## src/rtl/regfile_wb_arbiter.sv

```systemverilog
// -----------------------------------------------------------------------------
// regfile_wb_arbiter
//   Writer side of the register file's single write port. ALU results (1-cycle
//   path) and load results (buffered in a small FIFO) are merged into one
//   registered write per cycle. A per-register pending-write mask lets decode
//   stall on RAW hazards.
//
// Ports
//   clk, rst                 clock (rising edge), asynchronous active-high reset
//   issue_valid, issue_rd    decode issued an instruction that will write issue_rd
//   alu_valid/alu_ready      ALU result handshake, alu_rd/alu_data payload
//   ld_valid/ld_ready        load result handshake into the FIFO, ld_rd/ld_data payload
//   rd_en, rd_addr, rd_data  registered register-file write port
//   busy_mask                bit i set = write to x[i] pending (bit 0 always 0)
//   lq_count                 load FIFO occupancy
// -----------------------------------------------------------------------------
module regfile_wb_arbiter #(
   parameter int XLEN     = 32,
   parameter int LQ_DEPTH = 4
) (
   input  logic                       clk,
   input  logic                       rst,
   input  logic                       issue_valid,
   input  logic [4:0]                 issue_rd,
   input  logic                       alu_valid,
   output logic                       alu_ready,
   input  logic [4:0]                 alu_rd,
   input  logic [XLEN-1:0]            alu_data,
   input  logic                       ld_valid,
   output logic                       ld_ready,
   input  logic [4:0]                 ld_rd,
   input  logic [XLEN-1:0]            ld_data,
   output logic                       rd_en,
   output logic [4:0]                 rd_addr,
   output logic [XLEN-1:0]            rd_data,
   output logic [31:0]                busy_mask,
   output logic [$clog2(LQ_DEPTH):0]  lq_count
);

   localparam int PW = $clog2(LQ_DEPTH);
   localparam int CW = PW + 1;
   localparam logic [CW-1:0] DEPTH_C = CW'(LQ_DEPTH);
   localparam logic [CW-1:0] HALF_C  = CW'(LQ_DEPTH / 2);
   localparam logic [PW-1:0] PTR_ONE = PW'(1);

   typedef enum logic {
      ALU_PRI = 1'b0,
      DRAIN   = 1'b1
   } arb_state_t;

   arb_state_t          state_r;
   arb_state_t          state_next_s;

   logic [4:0]          lq_rd_mem_r   [LQ_DEPTH];
   logic [XLEN-1:0]     lq_data_mem_r [LQ_DEPTH];
   logic [PW-1:0]       wr_ptr_r;
   logic [PW-1:0]       rd_ptr_r;
   logic [CW-1:0]       count_next_s;

   logic                push_s;
   logic                pop_s;
   logic                fifo_empty_s;
   logic                wr_valid_s;
   logic [4:0]          wr_rd_s;
   logic [XLEN-1:0]     wr_data_s;
   logic [31:0]         busy_next_s;

   assign fifo_empty_s = (lq_count == {CW{1'b0}});
   // Ready comes from the registered count only, so a same-cycle pop never frees a slot early.
   assign ld_ready     = (lq_count != DEPTH_C);
   assign push_s       = ld_valid & ld_ready;
   assign count_next_s = lq_count + {{(CW-1){1'b0}}, push_s} - {{(CW-1){1'b0}}, pop_s};

   // Write-source selection, FIFO pop and ALU ready for the current arbitration state.
   always_comb begin
      alu_ready  = 1'b0;
      pop_s      = 1'b0;
      wr_valid_s = 1'b0;
      wr_rd_s    = alu_rd;
      wr_data_s  = alu_data;
      case (state_r)
         ALU_PRI: begin
            alu_ready = 1'b1;
            if (alu_valid) begin
               wr_valid_s = 1'b1;
            end else if (!fifo_empty_s) begin
               pop_s      = 1'b1;
               wr_valid_s = 1'b1;
               wr_rd_s    = lq_rd_mem_r[rd_ptr_r];
               wr_data_s  = lq_data_mem_r[rd_ptr_r];
            end else begin
               wr_valid_s = 1'b0;
            end
         end
         DRAIN: begin
            if (!fifo_empty_s) begin
               pop_s      = 1'b1;
               wr_valid_s = 1'b1;
               wr_rd_s    = lq_rd_mem_r[rd_ptr_r];
               wr_data_s  = lq_data_mem_r[rd_ptr_r];
            end else begin
               wr_valid_s = 1'b0;
            end
         end
         default: begin
            alu_ready = 1'b0;
         end
      endcase
   end

   // Next arbitration state, decided on the occupancy the FIFO will have after this edge.
   always_comb begin
      state_next_s = state_r;
      case (state_r)
         ALU_PRI: begin
            if (count_next_s == DEPTH_C) begin
               state_next_s = DRAIN;
            end else begin
               state_next_s = ALU_PRI;
            end
         end
         DRAIN: begin
            if (count_next_s <= HALF_C) begin
               state_next_s = ALU_PRI;
            end else begin
               state_next_s = DRAIN;
            end
         end
         default: begin
            state_next_s = ALU_PRI;
         end
      endcase
   end

   // Pending mask: clear the register written last cycle, then set the newly issued one (set wins).
   always_comb begin
      busy_next_s = busy_mask;
      if (rd_en) begin
         busy_next_s[rd_addr] = 1'b0;
      end else begin
         busy_next_s = busy_mask;
      end
      if (issue_valid) begin
         busy_next_s[issue_rd] = 1'b1;
      end else begin
         busy_next_s = busy_next_s;
      end
      busy_next_s[0] = 1'b0;
   end

   // Arbitration state register.
   always_ff @(posedge clk or posedge rst) begin
      if (rst) begin
         state_r <= ALU_PRI;
      end else begin
         state_r <= state_next_s;
      end
   end

   // FIFO pointers and occupancy; pointers wrap naturally at the power-of-two depth.
   always_ff @(posedge clk or posedge rst) begin
      if (rst) begin
         wr_ptr_r <= {PW{1'b0}};
         rd_ptr_r <= {PW{1'b0}};
         lq_count <= {CW{1'b0}};
      end else begin
         if (push_s) begin
            wr_ptr_r <= wr_ptr_r + PTR_ONE;
         end
         if (pop_s) begin
            rd_ptr_r <= rd_ptr_r + PTR_ONE;
         end
         lq_count <= count_next_s;
      end
   end

   // FIFO storage; contents need no reset because occupancy gates every read.
   always_ff @(posedge clk) begin
      if (push_s) begin
         lq_rd_mem_r[wr_ptr_r]   <= ld_rd;
         lq_data_mem_r[wr_ptr_r] <= ld_data;
      end
   end

   // Registered write port; x0 results are consumed but never written, address/data hold.
   always_ff @(posedge clk or posedge rst) begin
      if (rst) begin
         rd_en   <= 1'b0;
         rd_addr <= 5'd0;
         rd_data <= {XLEN{1'b0}};
      end else begin
         rd_en <= wr_valid_s & (wr_rd_s != 5'd0);
         if (wr_valid_s && (wr_rd_s != 5'd0)) begin
            rd_addr <= wr_rd_s;
            rd_data <= wr_data_s;
         end
      end
   end

   // Registered pending-write mask.
   always_ff @(posedge clk or posedge rst) begin
      if (rst) begin
         busy_mask <= 32'd0;
      end else begin
         busy_mask <= busy_next_s;
      end
   end

endmodule

```

## config.mk

```make
export PLATFORM = ihp-sg13g2
export DESIGN_NAME = regfile_wb_arbiter
export DESIGN_NICKNAME = d
export VERILOG_FILES = /design/src/rtl/regfile_wb_arbiter.sv
export SDC_FILE = /design/constraint.sdc
export NUM_CORES = 1
export LEC_CHECK = 0
export BUFFER_PORTS_ARGS = -buffer_cell sg13g2_buf_2
export CAP_MARGIN = 15
export CORE_ASPECT_RATIO = 0.7
export CORE_UTILIZATION = 52
export CTS_BUF_LIST = sg13g2_buf_2 sg13g2_buf_4 sg13g2_buf_8
export DETAILED_ROUTE_END_ITERATION = 10
export PLACE_DENSITY = 0.78
export SYNTH_ARGS = -nofsm -noshare
export SYNTH_HDL_FRONTEND = slang
export SYNTH_SLANG_ARGS = --single-unit
export TNS_END_PERCENT = 100
```

## constraint.sdc

```tcl
create_clock -name clk -period 1.91 [get_ports clk]
set_clock_uncertainty 0.15 [all_clocks]
set_input_delay 0.0955 -clock clk [delete_from_list [all_inputs] [get_ports clk]]
set_output_delay 0.0955 -clock clk [all_outputs]
set_load 0.03 [all_outputs]
```

## ihp-sg13g2_excerpts/config.mk

```make
# Excerpt of ihp-sg13g2/config.mk
# A value set with ?= is a default, which the design's own settings replace.
export DONT_USE_CELLS += \
sg13g2_lgcp_1 \
sg13g2_sighold \
sg13g2_slgcp_1 \
sg13g2_dfrbp_2
export IO_PLACER_V ?= Metal2
export IO_PLACER_H ?= Metal3
export MIN_ROUTING_LAYER    ?= Metal2
export MAX_ROUTING_LAYER    ?= Metal5
```

## ihp-sg13g2_excerpts/tech.lef

```lef
# Excerpt of ihp-sg13g2/lef/sg13g2_tech.lef
LAYER Metal1
  TYPE ROUTING ;
  DIRECTION HORIZONTAL ;
  PITCH 0.42 ;
  WIDTH 0.16 ;
END Metal1
LAYER Metal2
  TYPE ROUTING ;
  DIRECTION VERTICAL ;
  PITCH 0.48 ;
  WIDTH 0.20 ;
END Metal2
LAYER Metal3
  TYPE ROUTING ;
  DIRECTION HORIZONTAL ;
  PITCH 0.42 ;
  WIDTH 0.20 ;
END Metal3
LAYER Metal4
  TYPE ROUTING ;
  DIRECTION VERTICAL ;
  PITCH 0.48 ;
  WIDTH 0.20 ;
END Metal4
LAYER Metal5
  TYPE ROUTING ;
  DIRECTION HORIZONTAL ;
  PITCH 0.42 ;
  WIDTH 0.20 ;
END Metal5
# Excerpt of ihp-sg13g2/lef/sg13g2_stdcell.lef
SITE CoreSite
  CLASS CORE ;
  SIZE 0.48 BY 3.78 ;
END CoreSite
```

## ihp-sg13g2_excerpts/setRC.tcl

```tcl
# Excerpt of ihp-sg13g2/setRC.tcl
# Resistance in kohm and capacitance in pF, per um of wire. Final timing uses extracted values instead.
set_layer_rc -layer Metal2 -resistance 2.53519E-03 -capacitance 1.69121E-04
set_layer_rc -layer Metal3 -resistance 1.54329E-03 -capacitance 1.82832E-04
set_layer_rc -layer Metal4 -resistance 6.31424E-04 -capacitance 1.66454E-04
set_layer_rc -layer Metal5 -resistance 6.84051E-04 -capacitance 8.57431E-05
set_wire_rc -signal -resistance 2.07259E-03 -capacitance 1.73072E-04
set_wire_rc -clock -resistance 2.48603E-03 -capacitance 1.44812E-04
```

## ihp-sg13g2_excerpts/cells.lib

```liberty
/* An excerpt, not the whole library; the values are those that the flow read. It holds, for a
   selection of cell families, the type with the most instances after synthesis of run 1. It also
   covers part of the worst setup path after synthesis of run 1. Delay tables are given for some
   arcs of that path, cut to the rows and columns near its slews and loads. Of an arc's conditions,
   only those that set its delay on the path are kept. The other tables are samples, cut to their
   first index points. Other cells, attributes and tables are omitted. */
/* ihp-sg13g2/lib/sg13g2_stdcell_typ_1p20V_25C.lib */
library (sg13g2_stdcell_typ_1p20V_25C) {
  delay_model : table_lookup;
  capacitive_load_unit (1,pf);
  leakage_power_unit : "1pW";
  time_unit : "1ns";
  voltage_unit : "1V";
  nom_temperature : 25;
  nom_voltage : 1.2;
  operating_conditions (sg13g2_stdcell_typ_1p20V_25C) {
    process : 1;
    temperature : 25;
    voltage : 1.2;
  }
  lu_table_template (TIMING_DELAY_7x7ds1) {
    variable_1 : input_net_transition;
    variable_2 : total_output_net_capacitance;
  }
  power_lut_template (passive_POWER_7x1ds1) {
    variable_1 : input_transition_time;
  }
  cell (sg13g2_a221oi_1) {
    area : 14.5152;
    pin (Y) {
      direction : "output";
      function : "!((A1*A2)+(B1*B2)+C1)";
      timing () {
        related_pin : "A1";
        timing_sense : negative_unate;
        timing_type : combinational;
        when : "(A2 * B1 * !B2 * !C1)";
        cell_rise (TIMING_DELAY_7x7ds1) {
          index_1 ("0.0186, 0.0966");
          index_2 ("0.001, 0.0234");
          values ( \
            "0.10679, 0.30735", \
            "0.135137, 0.3378" \
          );
        }
      }
    }
    pin (A1) {
      direction : "input";
      capacitance : 0.00296655;
    }
    pin (A2) {
      direction : "input";
      capacitance : 0.00300247;
    }
    pin (B1) {
      direction : "input";
      capacitance : 0.00292453;
    }
    pin (B2) {
      direction : "input";
      capacitance : 0.00302059;
    }
    pin (C1) {
      direction : "input";
      capacitance : 0.0028559;
    }
  }
  cell (sg13g2_buf_1) {
    area : 7.2576;
    cell_leakage_power : 110.317;
    pin (X) {
      direction : "output";
      function : "A";
    }
    pin (A) {
      direction : "input";
      capacitance : 0.00226339;
    }
  }
  cell (sg13g2_buf_16) {
    area : 45.36;
    pin (X) {
      direction : "output";
      function : "A";
      timing () {
        related_pin : "A";
        timing_sense : positive_unate;
        timing_type : combinational;
        cell_rise (TIMING_DELAY_7x7ds1) {
          index_1 ("0.0186, 0.0966");
          index_2 ("0.001, 0.3744");
          values ( \
            "0.0559696, 0.129942", \
            "0.09361, 0.168776" \
          );
        }
      }
    }
    pin (A) {
      direction : "input";
      capacitance : 0.0170499;
    }
  }
  cell (sg13g2_buf_8) {
    area : 23.5872;
    pin (X) {
      direction : "output";
      function : "A";
      timing () {
        related_pin : "A";
        timing_sense : positive_unate;
        timing_type : combinational;
        cell_rise (TIMING_DELAY_7x7ds1) {
          index_1 ("0.0186, 0.0966, 0.174, 0.3294, 0.6408");
          index_2 ("0.001, 0.1872");
          values ( \
            "0.0558704, 0.128711", \
            "0.0936785, 0.167695", \
            "0.118276, 0.194256", \
            "0.153844, 0.234287", \
            "0.202884, 0.292883" \
          );
        }
      }
    }
    pin (A) {
      direction : "input";
      capacitance : 0.00856578;
    }
  }
  cell (sg13g2_dfrbpq_1) {
    area : 48.9888;
    cell_leakage_power : 510.516;
    pin (Q) {
      direction : "output";
      function : "IQ";
      timing () {
        related_pin : "CLK";
        timing_sense : non_unate;
        timing_type : rising_edge;
        cell_rise (TIMING_DELAY_7x7ds1) {
          index_1 ("0.0186, 0.0966");
          index_2 ("0.001, 0.0234");
          values ( \
            "0.156312, 0.221556", \
            "0.193883, 0.259702" \
          );
        }
      }
    }
    pin (CLK) {
      direction : "input";
      capacitance : 0.00276968;
      internal_power () {
        rise_power (passive_POWER_7x1ds1) {
          index_1 ("0.0186, 0.0966, 0.174");
          values ( \
            "0.0110468, 0.0106605, 0.0106869" \
          );
        }
      }
    }
    pin (D) {
      direction : "input";
      capacitance : 0.00141962;
    }
    pin (RESET_B) {
      direction : "input";
      capacitance : 0.00508666;
    }
    ff (IQ,IQN) {
      clear : "RESET_B'";
      clocked_on : "CLK";
      next_state : "D";
    }
  }
  cell (sg13g2_mux2_1) {
    area : 18.144;
    cell_leakage_power : 246.339;
    pin (X) {
      direction : "output";
      function : "(!S*A0)+(S*A1)";
      timing () {
        related_pin : "S";
        timing_sense : negative_unate;
        timing_type : combinational;
        when : "(A0 * !A1)";
        cell_fall (TIMING_DELAY_7x7ds1) {
          index_1 ("0.0186, 0.0966");
          index_2 ("0.001, 0.0234, 0.039");
          values ( \
            "0.138607, 0.204684, 0.240811", \
            "0.171992, 0.237997, 0.274246" \
          );
        }
      }
    }
    pin (A0) {
      direction : "input";
      capacitance : 0.00278055;
    }
    pin (A1) {
      direction : "input";
      capacitance : 0.00288461;
    }
    pin (S) {
      direction : "input";
      capacitance : 0.00505031;
    }
  }
  cell (sg13g2_mux4_1) {
    area : 38.1024;
    pin (X) {
      direction : "output";
      function : "(A0*(!S0*!S1))+(A1*(S0*!S1))+(A2*(!S0*S1))+(A3*(S0*S1))";
      timing () {
        related_pin : "S0";
        timing_sense : negative_unate;
        timing_type : combinational;
        when : "(A2 * !A3 * S1)";
        cell_fall (TIMING_DELAY_7x7ds1) {
          index_1 ("0.0186, 0.0966");
          index_2 ("0.001, 0.0234, 0.039");
          values ( \
            "0.194835, 0.275779, 0.316005", \
            "0.234428, 0.315231, 0.355565" \
          );
        }
      }
    }
    pin (A0) {
      direction : "input";
      capacitance : 0.0027824;
    }
    pin (A1) {
      direction : "input";
      capacitance : 0.00275974;
    }
    pin (A2) {
      direction : "input";
      capacitance : 0.00278105;
    }
    pin (A3) {
      direction : "input";
      capacitance : 0.00284281;
    }
    pin (S0) {
      direction : "input";
      capacitance : 0.00824878;
    }
    pin (S1) {
      direction : "input";
      capacitance : 0.00501805;
    }
  }
  cell (sg13g2_nand2_1) {
    area : 7.2576;
    cell_leakage_power : 81.2456;
    pin (Y) {
      direction : "output";
      function : "!(A*B)";
    }
    pin (A) {
      direction : "input";
      capacitance : 0.00288593;
    }
    pin (B) {
      direction : "input";
      capacitance : 0.00297812;
    }
  }
  cell (sg13g2_o21ai_1) {
    area : 9.072;
    cell_leakage_power : 126.64;
    pin (Y) {
      direction : "output";
      function : "!((A1+A2)*B1)";
    }
    pin (A1) {
      direction : "input";
      capacitance : 0.00337155;
    }
    pin (A2) {
      direction : "input";
      capacitance : 0.0033406;
    }
    pin (B1) {
      direction : "input";
      capacitance : 0.00320963;
    }
  }
  cell (sg13g2_or4_1) {
    area : 14.5152;
    pin (X) {
      direction : "output";
      function : "(A+B+C+D)";
      timing () {
        related_pin : "C";
        timing_sense : positive_unate;
        timing_type : combinational;
        cell_fall (TIMING_DELAY_7x7ds1) {
          index_1 ("0.0186, 0.0966");
          index_2 ("0.001, 0.0234");
          values ( \
            "0.166238, 0.252877", \
            "0.191865, 0.279143" \
          );
        }
      }
    }
    pin (A) {
      direction : "input";
      capacitance : 0.00258785;
    }
    pin (B) {
      direction : "input";
      capacitance : 0.00249715;
    }
    pin (C) {
      direction : "input";
      capacitance : 0.00246439;
    }
    pin (D) {
      direction : "input";
      capacitance : 0.00238229;
    }
  }
}
```

After elaboration in Yosys (flattened, before gate mapping)
Memory sizes are Yosys's and may differ from the RTL's.
Cells that the tools add are included.
W data, S select, Z words.

storage, ports and cells
  bits in registers = 77
  bits in writable memories = 148
  word-level logic and storage cells = 55
  memories kept = 2

operators by class
  $add $sub $neg = 4
  $lt $le $gt $ge = 5
  equality and inequality tests = 2
  multiplexer cells = 23
  bitwise logic cells = 6
  reductions and logical operators = 5

memory list
  memory         depth  bits a word  rd ports  clocked after memory_dff  write ports  line  RTL
  lq_data_mem_r  4      32           1         0                         1            55    logic [XLEN-1:0] lq_data_mem_r [LQ_DEPTH];
  lq_rd_mem_r    4      5            1         0                         1            54    logic [4:0] lq_rd_mem_r [LQ_DEPTH];

operators with widths
  kind                   count
  $mux W32               4
  $pmux W32 S2           1
  $and A32 B32 Y32       1
  $not A32 Y32           1
  $or A32 B32 Y32        1
  $lt A5 B6 Y1 const B   2
  $demux W1 S5           2
  $ge A5 B1 Y1 const B   2
  $mux W1                10
  $mux W5                2
  $pmux W5 S2            1
  $pmux W1 S2            3
  $reduce_bool A5 Y1     1
  $add A2 B1 Y2 const B  2
  $add A3 B1 Y3          1
  $eq A3 B3 Y1 const B   1
  $le A3 B2 Y1 const B   1
  $logic_and A1 B1 Y1    3
  $logic_not A3 Y1       1
  $ne A3 B3 Y1 const B   1
  $sub A3 B1 Y3          1
  $and A1 B1 Y1          2
  $not A1 Y1             1

Depth between registers and ports, before layout
Gate-level depths: netlist of run 1.

  word-level depth = 9
  depth in mapped cells = 8
  depth with buffers taken out = 4

Worst setup path after synthesis of run 1
Ideal clock, no wire load.

  path kind = register to register
  from = register rd_ptr_r[0]
  to = register rd_data[10]
  data arrival time = 1.317 ns
  data required time = 1.638 ns
  setup slack = 0.321 ns
  cell stages (with the launch flop) = 9
  path buffers = 4
  period minus slack after synthesis = 1.589 ns
  cell sequence = dfrbpq_1 buf_8 buf_16 mux4_1 or4_1 a221oi_1 buf_8 buf_16 mux2_1

between the ends
  word-level cells in the longest chain between the ends = 6
  elaborated cells between the ends (all ways) = 10

RTL lines
  what                    line    RTL
  start, declared         57      logic [PW-1:0] rd_ptr_r;
  start signal, assigned  164     rd_ptr_r <= {PW{1'b0}};
  start signal, assigned  171     rd_ptr_r <= rd_ptr_r + PTR_ONE;
  $mem_v2 Z4 W5           n/a
  $mux W5                 86, 96
  $mux W5                 84      if (alu_valid) begin
  $pmux W5 S2             81      case (state_r)
  $reduce_bool A5 Y1      193     if (wr_valid_s && (wr_rd_s != 5'd0)) begin
  $logic_and A1 B1 Y1     193
  end signal, assigned    190     rd_data <= {XLEN{1'b0}};
  end signal, assigned    195     rd_data <= wr_data_s;
  end, declared           35      output logic [XLEN-1:0] rd_data,

Parallel ways exist; a longest one is shown, timed or not.
A chain may end at the register's enable or synchronous reset.

Final worst setup path of run 1
  from = register lq_count[1]
  to = memory lq_data_mem_r[2][19]

between the ends
  word-level cells in the longest chain between the ends = 4

RTL lines
  what                           line  RTL
  start, declared                37    output logic [$clog2(LQ_DEPTH):0] lq_count
  start signal, assigned         165   lq_count <= {CW{1'b0}};
  start signal, assigned         173   lq_count <= count_next_s;
  $ne A3 B3 Y1                   70    assign ld_ready = (lq_count != DEPTH_C);
  $and A1 B1 Y1                  71    assign push_s = ld_valid & ld_ready;
  $mux W1                        179   if (push_s) begin
  $mux W1 (implied by the code)  181   lq_data_mem_r[wr_ptr_r] <= ld_data;
  end, declared                  55

Every way passes these cells.

The excerpt's cells in the synthesized netlist of run 1
cells by type
  cell              count  area (sq um)
  dfrbpq_1          225    11022.5
  mux2_1            219    3973.5
  o21ai_1           66     598.8
  mux4_1            37     1409.8
  buf_1             22     159.7
  nand2_1           11     79.8
  buf_16            4      181.4
  buf_8             2      47.2
  a221oi_1          1      14.5
  or4_1             1      14.5
  other types (23)  96     934.4
  total             684    18436.1

Cell delays on the worst setup path before layout of run 1
Ideal clock, no wire load.

start of the path
  path kind = register to register
  clock arrival at the launching flip-flop = 0.0000 ns

arc by arc
  cell      arc       edge in and out  input transition (ns)  load (pF)  cell delay (ns)  arrival at the output (ns)
  dfrbpq_1  CLK -> Q  rise -> rise     0.0000                 0.0087     0.1698           0.1698
  buf_8     A -> X    rise -> rise     0.0467                 0.0370     0.0837           0.2534
  buf_16    A -> X    rise -> rise     0.0329                 0.0761     0.0778           0.3312
  mux4_1    S0 -> X   rise -> fall     0.0333                 0.0051     0.2172           0.5485
  or4_1     C -> X    fall -> fall     0.0451                 0.0060     0.1944           0.7429
  a221oi_1  A1 -> Y   fall -> rise     0.0518                 0.0087     0.1882           0.9311
  buf_8     A -> X    rise -> rise     0.1784                 0.0877     0.1547           1.0858
  buf_16    A -> X    rise -> rise     0.0615                 0.0510     0.0867           1.1725
  mux2_1    S -> X    rise -> fall     0.0284                 0.0014     0.1441           1.3166

at the end point
  data arrival time = 1.3166 ns
  data required time = 1.6376 ns
  setup slack = 0.3210 ns

==> Flow_metrics.wiki, run 1 <==
{| class="wikitable"
! Metric !! Value
|-
| Run status || finished, final reports clean
|-
| Number of antenna violations at the first check in global routing || 0
|-
| Worst-skew pair later-pin latency || approximately 0.27 ns
|-
| Via count of the first global-routing pass || 7,242
|-
| Post-route insts no fill || 1,134
|-
| Achievable Freq || between 500 and 600 MHz
|-
| DRT Wirelength || 33,700 um
|-
| Shortest period the worst path allows || 1.73 ns
|-
| Cell internal pwr || roughly 15,000 uW
|-
| Static leakage || ~0.92 uW
|-
| Sum of negative setup slack || 0 ns
|-
| Worst vdd rail ir drop || 8.96 mV
|-
| First-pass GRT wire length || 51,800 um
|-
| Level count of the clock H-tree || 3
|-
| Compound-Gate Fraction of Synth Area || 0.0396
|-
| Most common cell after layout, fill and taps aside || sg13g2_dfrbpq_1
|-
| Hold/Removal Path Class || in -> reg
|-
| Clk network pwr share || 0.141
|-
| Type of element capturing the critical path || flip-flop
|-
| Kind of launch point of the worst setup path || flip-flop
|-
| Combinational power share || 0.320
|-
| Fill cells || 1,512
|-
| Deepest clock path buffer count || 3
|-
| Clock tree root buffer cell || sg13g2_buf_8
|-
| Via count of the routed design || 6,560
|-
| Metal3 wire len || roughly 16,000 um
|-
| Maximum fanout count along the critical path || 8
|-
| CTS Sinks || 225
|-
| Average wire length per cell after detail routing || 29.8 um
|-
| Initial core utilization || 0.530
|-
| Final weighted congestion in routability-driven placement || 0.523
|-
| Post-synthesis instance area || 18,400 um^2
|-
| Max Cap Violations || 0
|-
| Worst setup path start || lq_count[1]
|-
| Wire length the detailed router placed on Metal2 || 17,200 um
|-
| Part of the total power dissipated in sequential elements || 0.539
|-
| End of the critical path || lq_data_mem_r[2][19]
|-
| Switching share of power || 0.244
|-
| Required time reported for the critical path endpoint || 1.91 ns
|-
| Site Rows || 41
|-
| R2r startpoint || lq_count[1]
|-
| Pin count of the biggest net entering global routing || 9
|-
| Mean instance size in the synthesized netlist || 27.0 um^2
|-
| Floorplan die height || about 190 um
|-
| Ranking of synthesized cells by area || sg13g2_dfrbpq_1, sg13g2_mux2_1, sg13g2_mux4_1
|-
| CP Data Arrival Time || 1.73 ns
|-
| Routed vias/inst || 5.78
|-
| Proportion of layout cells with a drive suffix above 1 || 0.197
|-
| Number of DRC violations after detailed routing || 0
|-
| Xor-xnor portion of the synthesized cell area || 0.00394
|-
| Core region area || around 35,000 um^2
|-
| Basic-gate share of the synthesized area counting and, or, nand and nor cells || 0.0305
|-
| FF-to-FF path depth || 5
|-
| Total cell area at the placement stage || 20,900 um^2
|-
| Multiplexer area fraction after synthesis || 0.292
|-
| Number of synthesis warnings || 1
|-
| Drt initial violations || 278
|-
| Global Route Usage Sum || 0.0879
|-
| R2R Path End || lq_data_mem_r[2][19]
|-
| Placed cells || 1,009
|-
| Total CTS buffers || 38
|-
| Yosys top cell by area || sg13g2_dfrbpq_1
|-
| Post-synth top area share || 0.598
|-
| Design Power || 19,700 uW
|-
| RSZ-0062 raised after global routing || no
|-
| Overall overflow remaining after global route || 0
|-
| Final setup viols || 0
|-
| Worst Path Class, Setup || reg -> reg
|-
| Number of tap cells inserted || 0
|-
| Die span in x || 260 um
|-
| P_sw || 4810 uW
|-
| Transition time at the pin with the least slew margin || 0.563 ns
|-
| Area enclosed by the die boundary || 50,100 um^2
|-
| Slack of the critical path || 0.181 ns
|-
| IO Port Bufs || 157
|-
| Half-perimeter wire length after placement || 25,700 um
|-
| Number of diodes || 0
|-
| Pins over their fanout limit || 0
|-
| Post-synthesis instance total || 684
|-
| Endpoints failing hold || 0
|-
| First-pass DRT Iterations || 4
|-
| Worst max-slew margin expressed relative to the limit || 0.775
|-
| # Post-CTS Setup Buffers || 0
|-
| Final Slew Violations || 0
|-
| Main combinational cell family by area after synthesis || multiplexers
|-
| Final clock period utilization by the worst path || 0.905
|-
| CTS tree || built
|-
| R2r setup slk || 0.18 ns
|-
| Layout area overhead || 26.2%
|-
| Post-place setup slack || 0.0682 ns
|-
| Reg clk slew, reported paths || about 0.030 ns
|-
| Number of synthesized register bits || approximately 230
|-
| Count of different cell masters after synthesis || 33
|-
| Count of nets after finishing || 1,215
|-
| Sum of Metal4 wire segment lengths after detailed routing || 380 um
|-
| Cell area after layout || 23,300 um^2
|-
| Post-detailed-route count of antenna-violating nets || 0
|-
| Number of top-level pins || 159
|-
| Ratio of total power to cell area || 846 nW/um^2
|-
| Sequential share of the synthesized area || 0.598
|-
| Most used cells in the layout excluding fill and tap cells || sg13g2_dfrbpq_1, sg13g2_mux2_1, sg13g2_buf_2
|}
-- per-layer routing --
metal / vias to the layer above / track usage / part of all wire
Metal1: 3479 / - / -
Metal2: 3008 / 0.204 / 0.51
Metal3: 73 / 0.153 / 0.48
Metal4: 0 / 0.000533 / 0.011
Metal5: - / 0 / 0
-- flip-flops by register name (all words and copies together), names as in the netlist --
name,flops
busy_mask,31
lq_count,3
lq_data_mem_r,128
lq_rd_mem_r,20
rd_addr,5
rd_data,32
rd_en,1
rd_ptr_r,2
state_r,1
wr_ptr_r,2
-- worst max-delay path, cell delays in order (launching register included) --
cell	delay, ns
sg13g2_dfrbpq_1	0.27
sg13g2_nor2_1	0.13
sg13g2_a21oi_2	0.12
sg13g2_nand3_1	0.48
sg13g2_buf_2	0.28
sg13g2_mux2_1	0.17
-- layout make-up --
class | count | area (um^2) | area share
Clock buffer | 41 | 967 | 0.0416
Clock inverter | 2 | 23.6 | 0.00101
Inverter | 7 | 38.1 | 0.00164
Multi-Input combinational cell | 399 | 6750 | 0.290
Sequential cell | 225 | 11000 | 0.474
Tie cell | 149 | 1080 | 0.0465
Timing Repair Buffer | 311 | 3390 | 0.146
-- worst min path at each step --
stage                       start       endpoint  slack, ns  cells past startpoint
floorplan               alu_valid        state_r       0.07                      2
global placement    busy_mask[19]  busy_mask[19]       0.13                      2
detailed placement   busy_mask[6]   busy_mask[6]       0.13                      2
CTS                   issue_valid  busy_mask[23]       0.02                      3
global route          issue_rd[1]  busy_mask[26]       0.03                      3
finish                issue_rd[1]  busy_mask[26]       0.04                      3
-- cells in the mapped netlist (all sizes together) --
master	number
nand4	1
buf	51
nand2	11
nand2b	9
nor2b	5
nand3	9
or2	1
xnor2	4
o21ai	66
nor3	1
mux4	37
inv	7
tielo	1
a21o	3
nand3b	7
a221oi	1
nor2	8
or4	1
dfrbpq	225
mux2	219
tiehi	1
nor4	1
or3	1
xor2	1
and2	1
and3	4
a21oi	8
-- repair_timing --
action / 4_1_cts / 5_1_grt
endpoints found under the setup margin: 0 / 21
hold buffers: 82 / 0
endpoints found under the hold margin: 219 / 0
gates resized for setup: 0 / 2
-- metrics by stage --
step	util	hold slack (ns)
2_1_floorplan	-	0.0725
3_3_place_gp	0.601	0.133
3_5_place_dp	0.601	0.135
4_1_cts	0.668	0.0214
5_1_grt	0.668	0.0279
6_report	0.668	0.0420
-- kinds of logic after synthesis --
logic type / after synthesis
xor+xnor: 5
buf+inv: 58
compound gates: 78
mux: 256
simple gates: 60
other cells: 2
flops: 225
-- power groups by stage --
stage | clock network, uW | logic (uW) | registers, uW
6_report | 2780 | 6300 | 10600
3_3_place_gp | 0 | 6110 | 10600
2_1_floorplan | 0 | 4360 | 10900
3_5_place_dp | 0 | 6230 | 10700
5_1_grt | 2980 | 6760 | 10800
4_1_cts | 2810 | 6340 | 10600
No activity file was read; power rests on OpenSTA's default activity.
==> inputs of run 2 (changes only) <==
Settings changed: BUFFER_PORTS_ARGS -buffer_cell sg13g2_buf_2 to -buffer_cell sg13g2_buf_4, CELL_PAD_IN_SITES_DETAIL_PLACEMENT from default to 0, CELL_PAD_IN_SITES_GLOBAL_PLACEMENT from default to 1, CORE_UTILIZATION 52 to 45, RECOVER_POWER from default to 100.
==> Flow_metrics.wiki, run 2 (same netlist as run 1, synthesis figures left out) <==
{| class="wikitable"
! Metric !! Value
|-
| Run status || finished, final reports clean
|-
| RSZ-0062 raised after global routing || no
|-
| Drt initial violations || 193
|-
| Largest delay share family, worst path || multiplexers
|-
| Pin count of the biggest net entering global routing || 9
|-
| Largest registers || lq_data_mem_r x128, rd_data x32, busy_mask x31
|-
| Count of nets after finishing || 1,211
|-
| Fill cells || between 2,000 and 2,500
|-
| R2r startpoint || rd_ptr_r[0]
|-
| Achievable Freq || around 560 MHz
|-
| Worst vdd rail ir drop || 9.49 mV
|-
| Slack of the critical path || between 0.1 and 0.15 ns
|-
| Utilization after layout || 0.586
|-
| Post-place setup slack || 0.0326 ns
|-
| CTS Sinks || 225
|-
| Final Slew Violations || 0
|-
| Worst Min Path Start || issue_rd[0]
|-
| Level count of the clock H-tree || 3
|-
| Via count of the first global-routing pass || 7,278
|-
| IO Port Bufs || 157
|-
| Layout area overhead || 27.6%
|-
| R2r setup slk || 0.12 ns
|-
| Deepest clock path buffer count || 3
|-
| Kind of launch point of the worst setup path || flip-flop
|-
| Final setup viols || 0
|-
| Pins over their fanout limit || 0
|-
| CTS tree || built
|-
| Die span in x || 277 um
|-
| Max Cap Violations || 0
|-
| Reg clk slew, reported paths || 0.03 ns
|-
| Via count of the routed design || 6,394
|-
| Final clock period utilization by the worst path || 0.935
|-
| Number of antenna violations at the first check in global routing || 0
|-
| Total cell area at the placement stage || between 20,000 and 25,000 um^2
|-
| Required time reported for the critical path endpoint || 1.91 ns
|-
| Clock tree root buffer cell || sg13g2_buf_8
|-
| Top reg by flops || lq_data_mem_r
|-
| Number of DRC violations after detailed routing || 0
|-
| Number of top-level pins || 159
|-
| Metal3 wire len || 16,900 um
|-
| R2R Path End || rd_data[27]
|-
| Cell area after layout || approximately 24,000 um^2
|-
| DRT Wirelength || 34,200 um
|-
| Global Route Usage Sum || 0.0799
|-
| Critical path's slowest cell || sg13g2_mux4_1
|-
| Endpoints failing hold || 0
|-
| Sum of negative setup slack || 0 ns
|-
| Hold Path End || busy_mask[21]
|-
| Most common cell after layout, fill and taps aside || sg13g2_dfrbpq_1
|-
| First-pass GRT wire length || 52,500 um
|-
| Average wire length per cell after detail routing || between 30 and 40 um
|-
| Hold/Removal Path Class || in -> reg
|-
| Final weighted congestion in routability-driven placement || 0.500
|-
| Cells on Worst Hold Path || 3
|-
| Ratio of total power to cell area || 828 nW/um^2
|-
| Proportion of layout cells with a drive suffix above 1 || 0.121
|-
| Maximum fanout count along the critical path || 8
|-
| Number of tap cells inserted || 0
|-
| First-pass DRT Iterations || 4
|-
| Routed vias/inst || between 5 and 6
|-
| Transition time at the pin with the least slew margin || 0.447 ns
|-
| Number of diodes || 0
|-
| CP Data Arrival Time || around 1.8 ns
|-
| Post-detailed-route count of antenna-violating nets || 0
|-
| Floorplan die height || 204 um
|-
| Overall overflow remaining after global route || 0
|-
| Sum of Metal4 wire segment lengths after detailed routing || 257 um
|-
| Worst-skew pair later-pin latency || 0.27 ns
|-
| Flip-flop count of the largest register, all copies and words added || 128
|-
| Site Rows || 44
|-
| Type of element capturing the critical path || flip-flop
|-
| Critical path buffer and inverter count || 2
|-
| Static leakage || between 1 and 1.5 uW
|-
| Half-perimeter wire length after placement || 25,600 um
|-
| FF-to-FF path depth || 6
|-
| # Post-CTS Setup Buffers || 0
|-
| Area enclosed by the die boundary || 56,600 um^2
|-
| Most used cells in the layout excluding fill and tap cells || sg13g2_dfrbpq_1, sg13g2_mux2_1, sg13g2_tiehi
|-
| Wire length the detailed router placed on Metal2 || 17,100 um
|-
| List of cells traversed by the critical path || mux4_1 > or4_1 > a221oi_1 > buf_4 > buf_1 > mux2_1
|-
| Worst max-slew margin expressed relative to the limit || 0.822
|-
| Core region area || between 40,000 and 50,000 um^2
|-
| Worst path max stage delay || 0.27 ns
|-
| Initial core utilization || 0.459
|-
| Total CTS buffers || 38
|-
| Shortest period the worst path allows || roughly 1.8 ns
|-
| Worst Path Class, Setup || reg -> reg
|}
run 2: cell types whose count changed in the layout (fill, tap and decap cells not counted), sizes merged:
cell	change
buf	-7
dlygate4sd2	+2
dlygate4sd3	+1
run 2: worst min-delay path, cell delays in order:
cell and delay, ns:
sg13g2_buf_4 0.06, sg13g2_nand2_1 0.16, sg13g2_o21ai_1 0.10
run 2: timing repair:
action	CTS	global route
endpoints found under the setup margin	0	26
endpoints found under the hold margin	220	1
hold buffers	81	2
gates resized for setup	0	1
run 2: cell type report:
cell class | instances | area, um^2 | area share
repair buffers | 307 | 3640 | 0.155
multi-input cells | 399 | 6750 | 0.287
flip-flops and latches | 225 | 11000 | 0.469
clock buffers | 41 | 967 | 0.0411
inverters | 7 | 38.1 | 0.00162
tie cells | 149 | 1080 | 0.0460
clock inverters | 2 | 23.6 | 0.00100
run 2: power breakdown:
part / total (uW) / switching [uW] / internal [uW]
registers: 10600 / 897 / 9660
logic: 6120 / 2660 / 3460
clock network: 2800 / 1210 / 1590
total: 19500 / 4760 / 14700
run 2: worst max path at each step:
| stage | start | endpoint | slack, ns | cells past startpoint |
|---|---|---|---|---|
| after detailed placement | rd_ptr_r[0] | rd_data[14] | 0.03 | 6 |
| final | rd_ptr_r[0] | rd_data[27] | 0.12 | 6 |
| after global routing | rd_ptr_r[0] | rd_data[28] | 0.04 | 6 |
| after floorplan | rst | busy_mask[10] | 0.12 | 1 |
| after CTS | rd_ptr_r[0] | rd_data[12] | 0.03 | 6 |
| after global placement | rd_ptr_r[0] | rd_data[13] | 0.07 | 6 |
run 2: metal layers:
metal,global-route usage,share of wire,vias up
Metal4,0,0.0075,0
Metal3,0.143,0.49,53
Metal2,0.179,0.50,2877
Metal5,0,0,-
Metal1,-,-,3464
run 2: stage by stage:
step,cells,total power [uW],hold slack [ns]
2_1_floorplan,831,15300,0.0725
3_5_place_dp,1004,17300,0.137
6_report,1130,19500,0.0240
5_1_grt,1130,20400,0.0122
4_1_cts,1128,20200,0.000711
3_3_place_gp,1004,17200,0.135
==> inputs of run 3 (changes only) <==
Settings changed: CORE_UTILIZATION 45 to 40, PLACE_DENSITY 0.78 to 0.68.
Clock period 1.91 ns to 1.9 ns, I/O delays scaled along.
==> Flow_metrics.wiki, run 3 (same netlist as run 1, synthesis figures left out) <==
{| class="wikitable"
! Metric !! Value
|-
| Slack of the critical path || 0.120 ns
|-
| Post-detailed-route count of antenna-violating nets || 0
|-
| DRT Wirelength || 35,100 um
|-
| Flip-flop and latch area || ~11,000 um^2
|-
| Type of element capturing the critical path || flip-flop
|-
| Routed vias/inst || roughly 5.6
|-
| Largest registers || lq_data_mem_r x128, rd_data x32, busy_mask x31
|-
| Static leakage || 1.55 uW
|-
| Number of top-level pins || 159
|-
| Kind of launch point of the worst setup path || flip-flop
|-
| Final setup viols || 0
|-
| Cells on Worst Hold Path || 3
|-
| Proportion of layout cells with a drive suffix above 1 || 0.119
|-
| Post-place setup slack || between 0.09 and 0.1 ns
|-
| Via count of the first global-routing pass || 7,316
|-
| Average wire length per cell after detail routing || 30.8 um
|-
| Pin count of the biggest net entering global routing || 9
|-
| Worst-skew pair later-pin latency || 0.27 ns
|-
| Final Slew Violations || 0
|-
| Clock tree root buffer cell || sg13g2_buf_8
|-
| Endpoints failing hold || 0
|-
| IO Port Bufs || 157
|-
| RSZ-0062 raised after global routing || no
|-
| Floorplan die height || 215 um
|-
| Critical path buffer and inverter count || 3
|-
| Pins over their fanout limit || 0
|-
| Max Cap Violations || 0
|-
| R2R Path End || rd_data[15]
|-
| Count of nets after finishing || 1,222
|-
| Shortest period the worst path allows || about 1.8 ns
|-
| Top reg by flops || lq_data_mem_r
|-
| Worst path max stage delay || 0.36 ns
|-
| Final clock period utilization by the worst path || 0.937
|-
| R2r startpoint || rd_ptr_r[0]
|-
| Hold/Removal Path Class || in -> reg
|-
| CTS Sinks || about 230
|-
| Hold Path End || busy_mask[9]
|-
| Utilization after layout || 0.519
|-
| First-pass GRT wire length || 53,300 um
|-
| Deepest clock path buffer count || 3
|-
| Ratio of total power to cell area || 834 nW/um^2
|-
| Most used cells in the layout excluding fill and tap cells || sg13g2_dfrbpq_1, sg13g2_mux2_1, sg13g2_tiehi
|-
| Maximum fanout count along the critical path || 7
|-
| Area enclosed by the die boundary || 62,600 um^2
|-
| Via count of the routed design || 6,377
|-
| Half-perimeter wire length after placement || between 20,000 and 30,000 um
|-
| Required time reported for the critical path endpoint || 1.91 ns
|-
| CP Data Arrival Time || 1.79 ns
|-
| Reg clk slew, reported paths || 0.03 ns
|-
| Transition time at the pin with the least slew margin || approximately 0.45 ns
|-
| Fill cells || 2,430
|-
| Largest delay share family, worst path || buffers and inverters
|-
| Global Route Usage Sum || 0.0742
|-
| Overall overflow remaining after global route || 0
|-
| Worst Path Class, Setup || reg -> reg
|-
| Number of tap cells inserted || 0
|-
| Area of the multi-input gates || 6750 um^2
|-
| Die span in x || 292 um
|-
| Site Rows || 47
|-
| Critical path's slowest cell || sg13g2_buf_1
|-
| Initial core utilization || 0.405
|-
| CTS tree || built
|-
| Achievable Freq || 562 MHz
|-
| Worst max-slew margin expressed relative to the limit || 0.820
|-
| Worst Min Path Start || issue_rd[0]
|-
| List of cells traversed by the critical path || buf_1 > buf_1 > buf_1 > mux4_1 > mux2_1 > mux2_1
|-
| Number of diodes || 0
|-
| Run status || finished, final reports clean
|-
| Design Power || 19,700 uW
|-
| Final weighted congestion in routability-driven placement || 0.494
|-
| Drt initial violations || 175
|-
| Worst vdd rail ir drop || 9.53 mV
|-
| Number of antenna violations at the first check in global routing || 0
|-
| Number of resized instances in the post-cts repair step || 0
|-
| Total CTS buffers || 38
|-
| Most common cell after layout, fill and taps aside || sg13g2_dfrbpq_1
|-
| First-pass DRT Iterations || 4
|-
| Sum of negative setup slack || 0 ns
|-
| Flip-flop count of the largest register, all copies and words added || 128
|-
| FF-to-FF path depth || 6
|-
| Core region area || 45,500 um^2
|-
| Cell occurring most often along the worst timing path || sg13g2_buf_1
|-
| Number of DRC violations after detailed routing || 0
|-
| R2r setup slk || 0.12 ns
|-
| Layout area overhead || 28.1%
|-
| Level count of the clock H-tree || 3
|}
## run 3: worst reg2reg max path, stage delays in order (launching register included)
cell	delay, ns
sg13g2_dfrbpq_1	0.20
sg13g2_buf_1	0.12
sg13g2_buf_1	0.30
sg13g2_buf_1	0.36
sg13g2_mux4_1	0.31
sg13g2_mux2_1	0.12
sg13g2_mux2_1	0.11
## run 3: worst max-delay path by stage
stage                     start       endpoint  slack (ns)  depth (start not counted)
CTS                 rd_ptr_r[0]    rd_data[13]        0.09                          6
global placement    rd_ptr_r[0]    rd_data[13]        0.11                          6
global route        rd_ptr_r[0]     rd_data[6]       0.009                          8
floorplan                   rst  busy_mask[10]        0.11                          1
detailed placement  rd_ptr_r[0]    rd_data[16]         0.1                          6
finish              rd_ptr_r[0]    rd_data[15]        0.12                          6
## run 3: metal layers
layer   routed length [um]  track usage  up-vias  part of all wire
Metal5                   0            0        -                 0
Metal4                 324     0.000768        0            0.0092
Metal3               17600        0.137       36              0.50
Metal2               17200        0.161     2852              0.49
Metal1                   -            -     3489                 -
## run 3: where the power goes
group / switching, uW / internal [uW]
clock network: 1210 / 1600
logic: 2750 / 3560
registers: 864 / 9710
## run 3: area by class of cell
class	count	area share
Clock buffer	41	0.0410
Clock inverter	2	0.000999
Inverter	7	0.00161
Multi-Input combinational cell	399	0.286
Sequential cell	225	0.467
Tie cell	149	0.0458
Timing Repair Buffer	318	0.158
## run 3: repair_timing
item	4_1_cts	5_1_grt
setup buffers	0	3
hold buffers	82	0
hold endpoints to repair	220	0
setup endpoints to repair	0	1
## run 3: per-stage QoR
stage	hold WS [ns]	instance area, um^2	std cells
after floorplan	0.0720	19500	831
after global placement	0.136	21900	1013
after detailed placement	0.137	21900	1013
after CTS	0.00425	24200	1138
after global routing	0.0243	23600	1141
final	0.0269	23600	1141
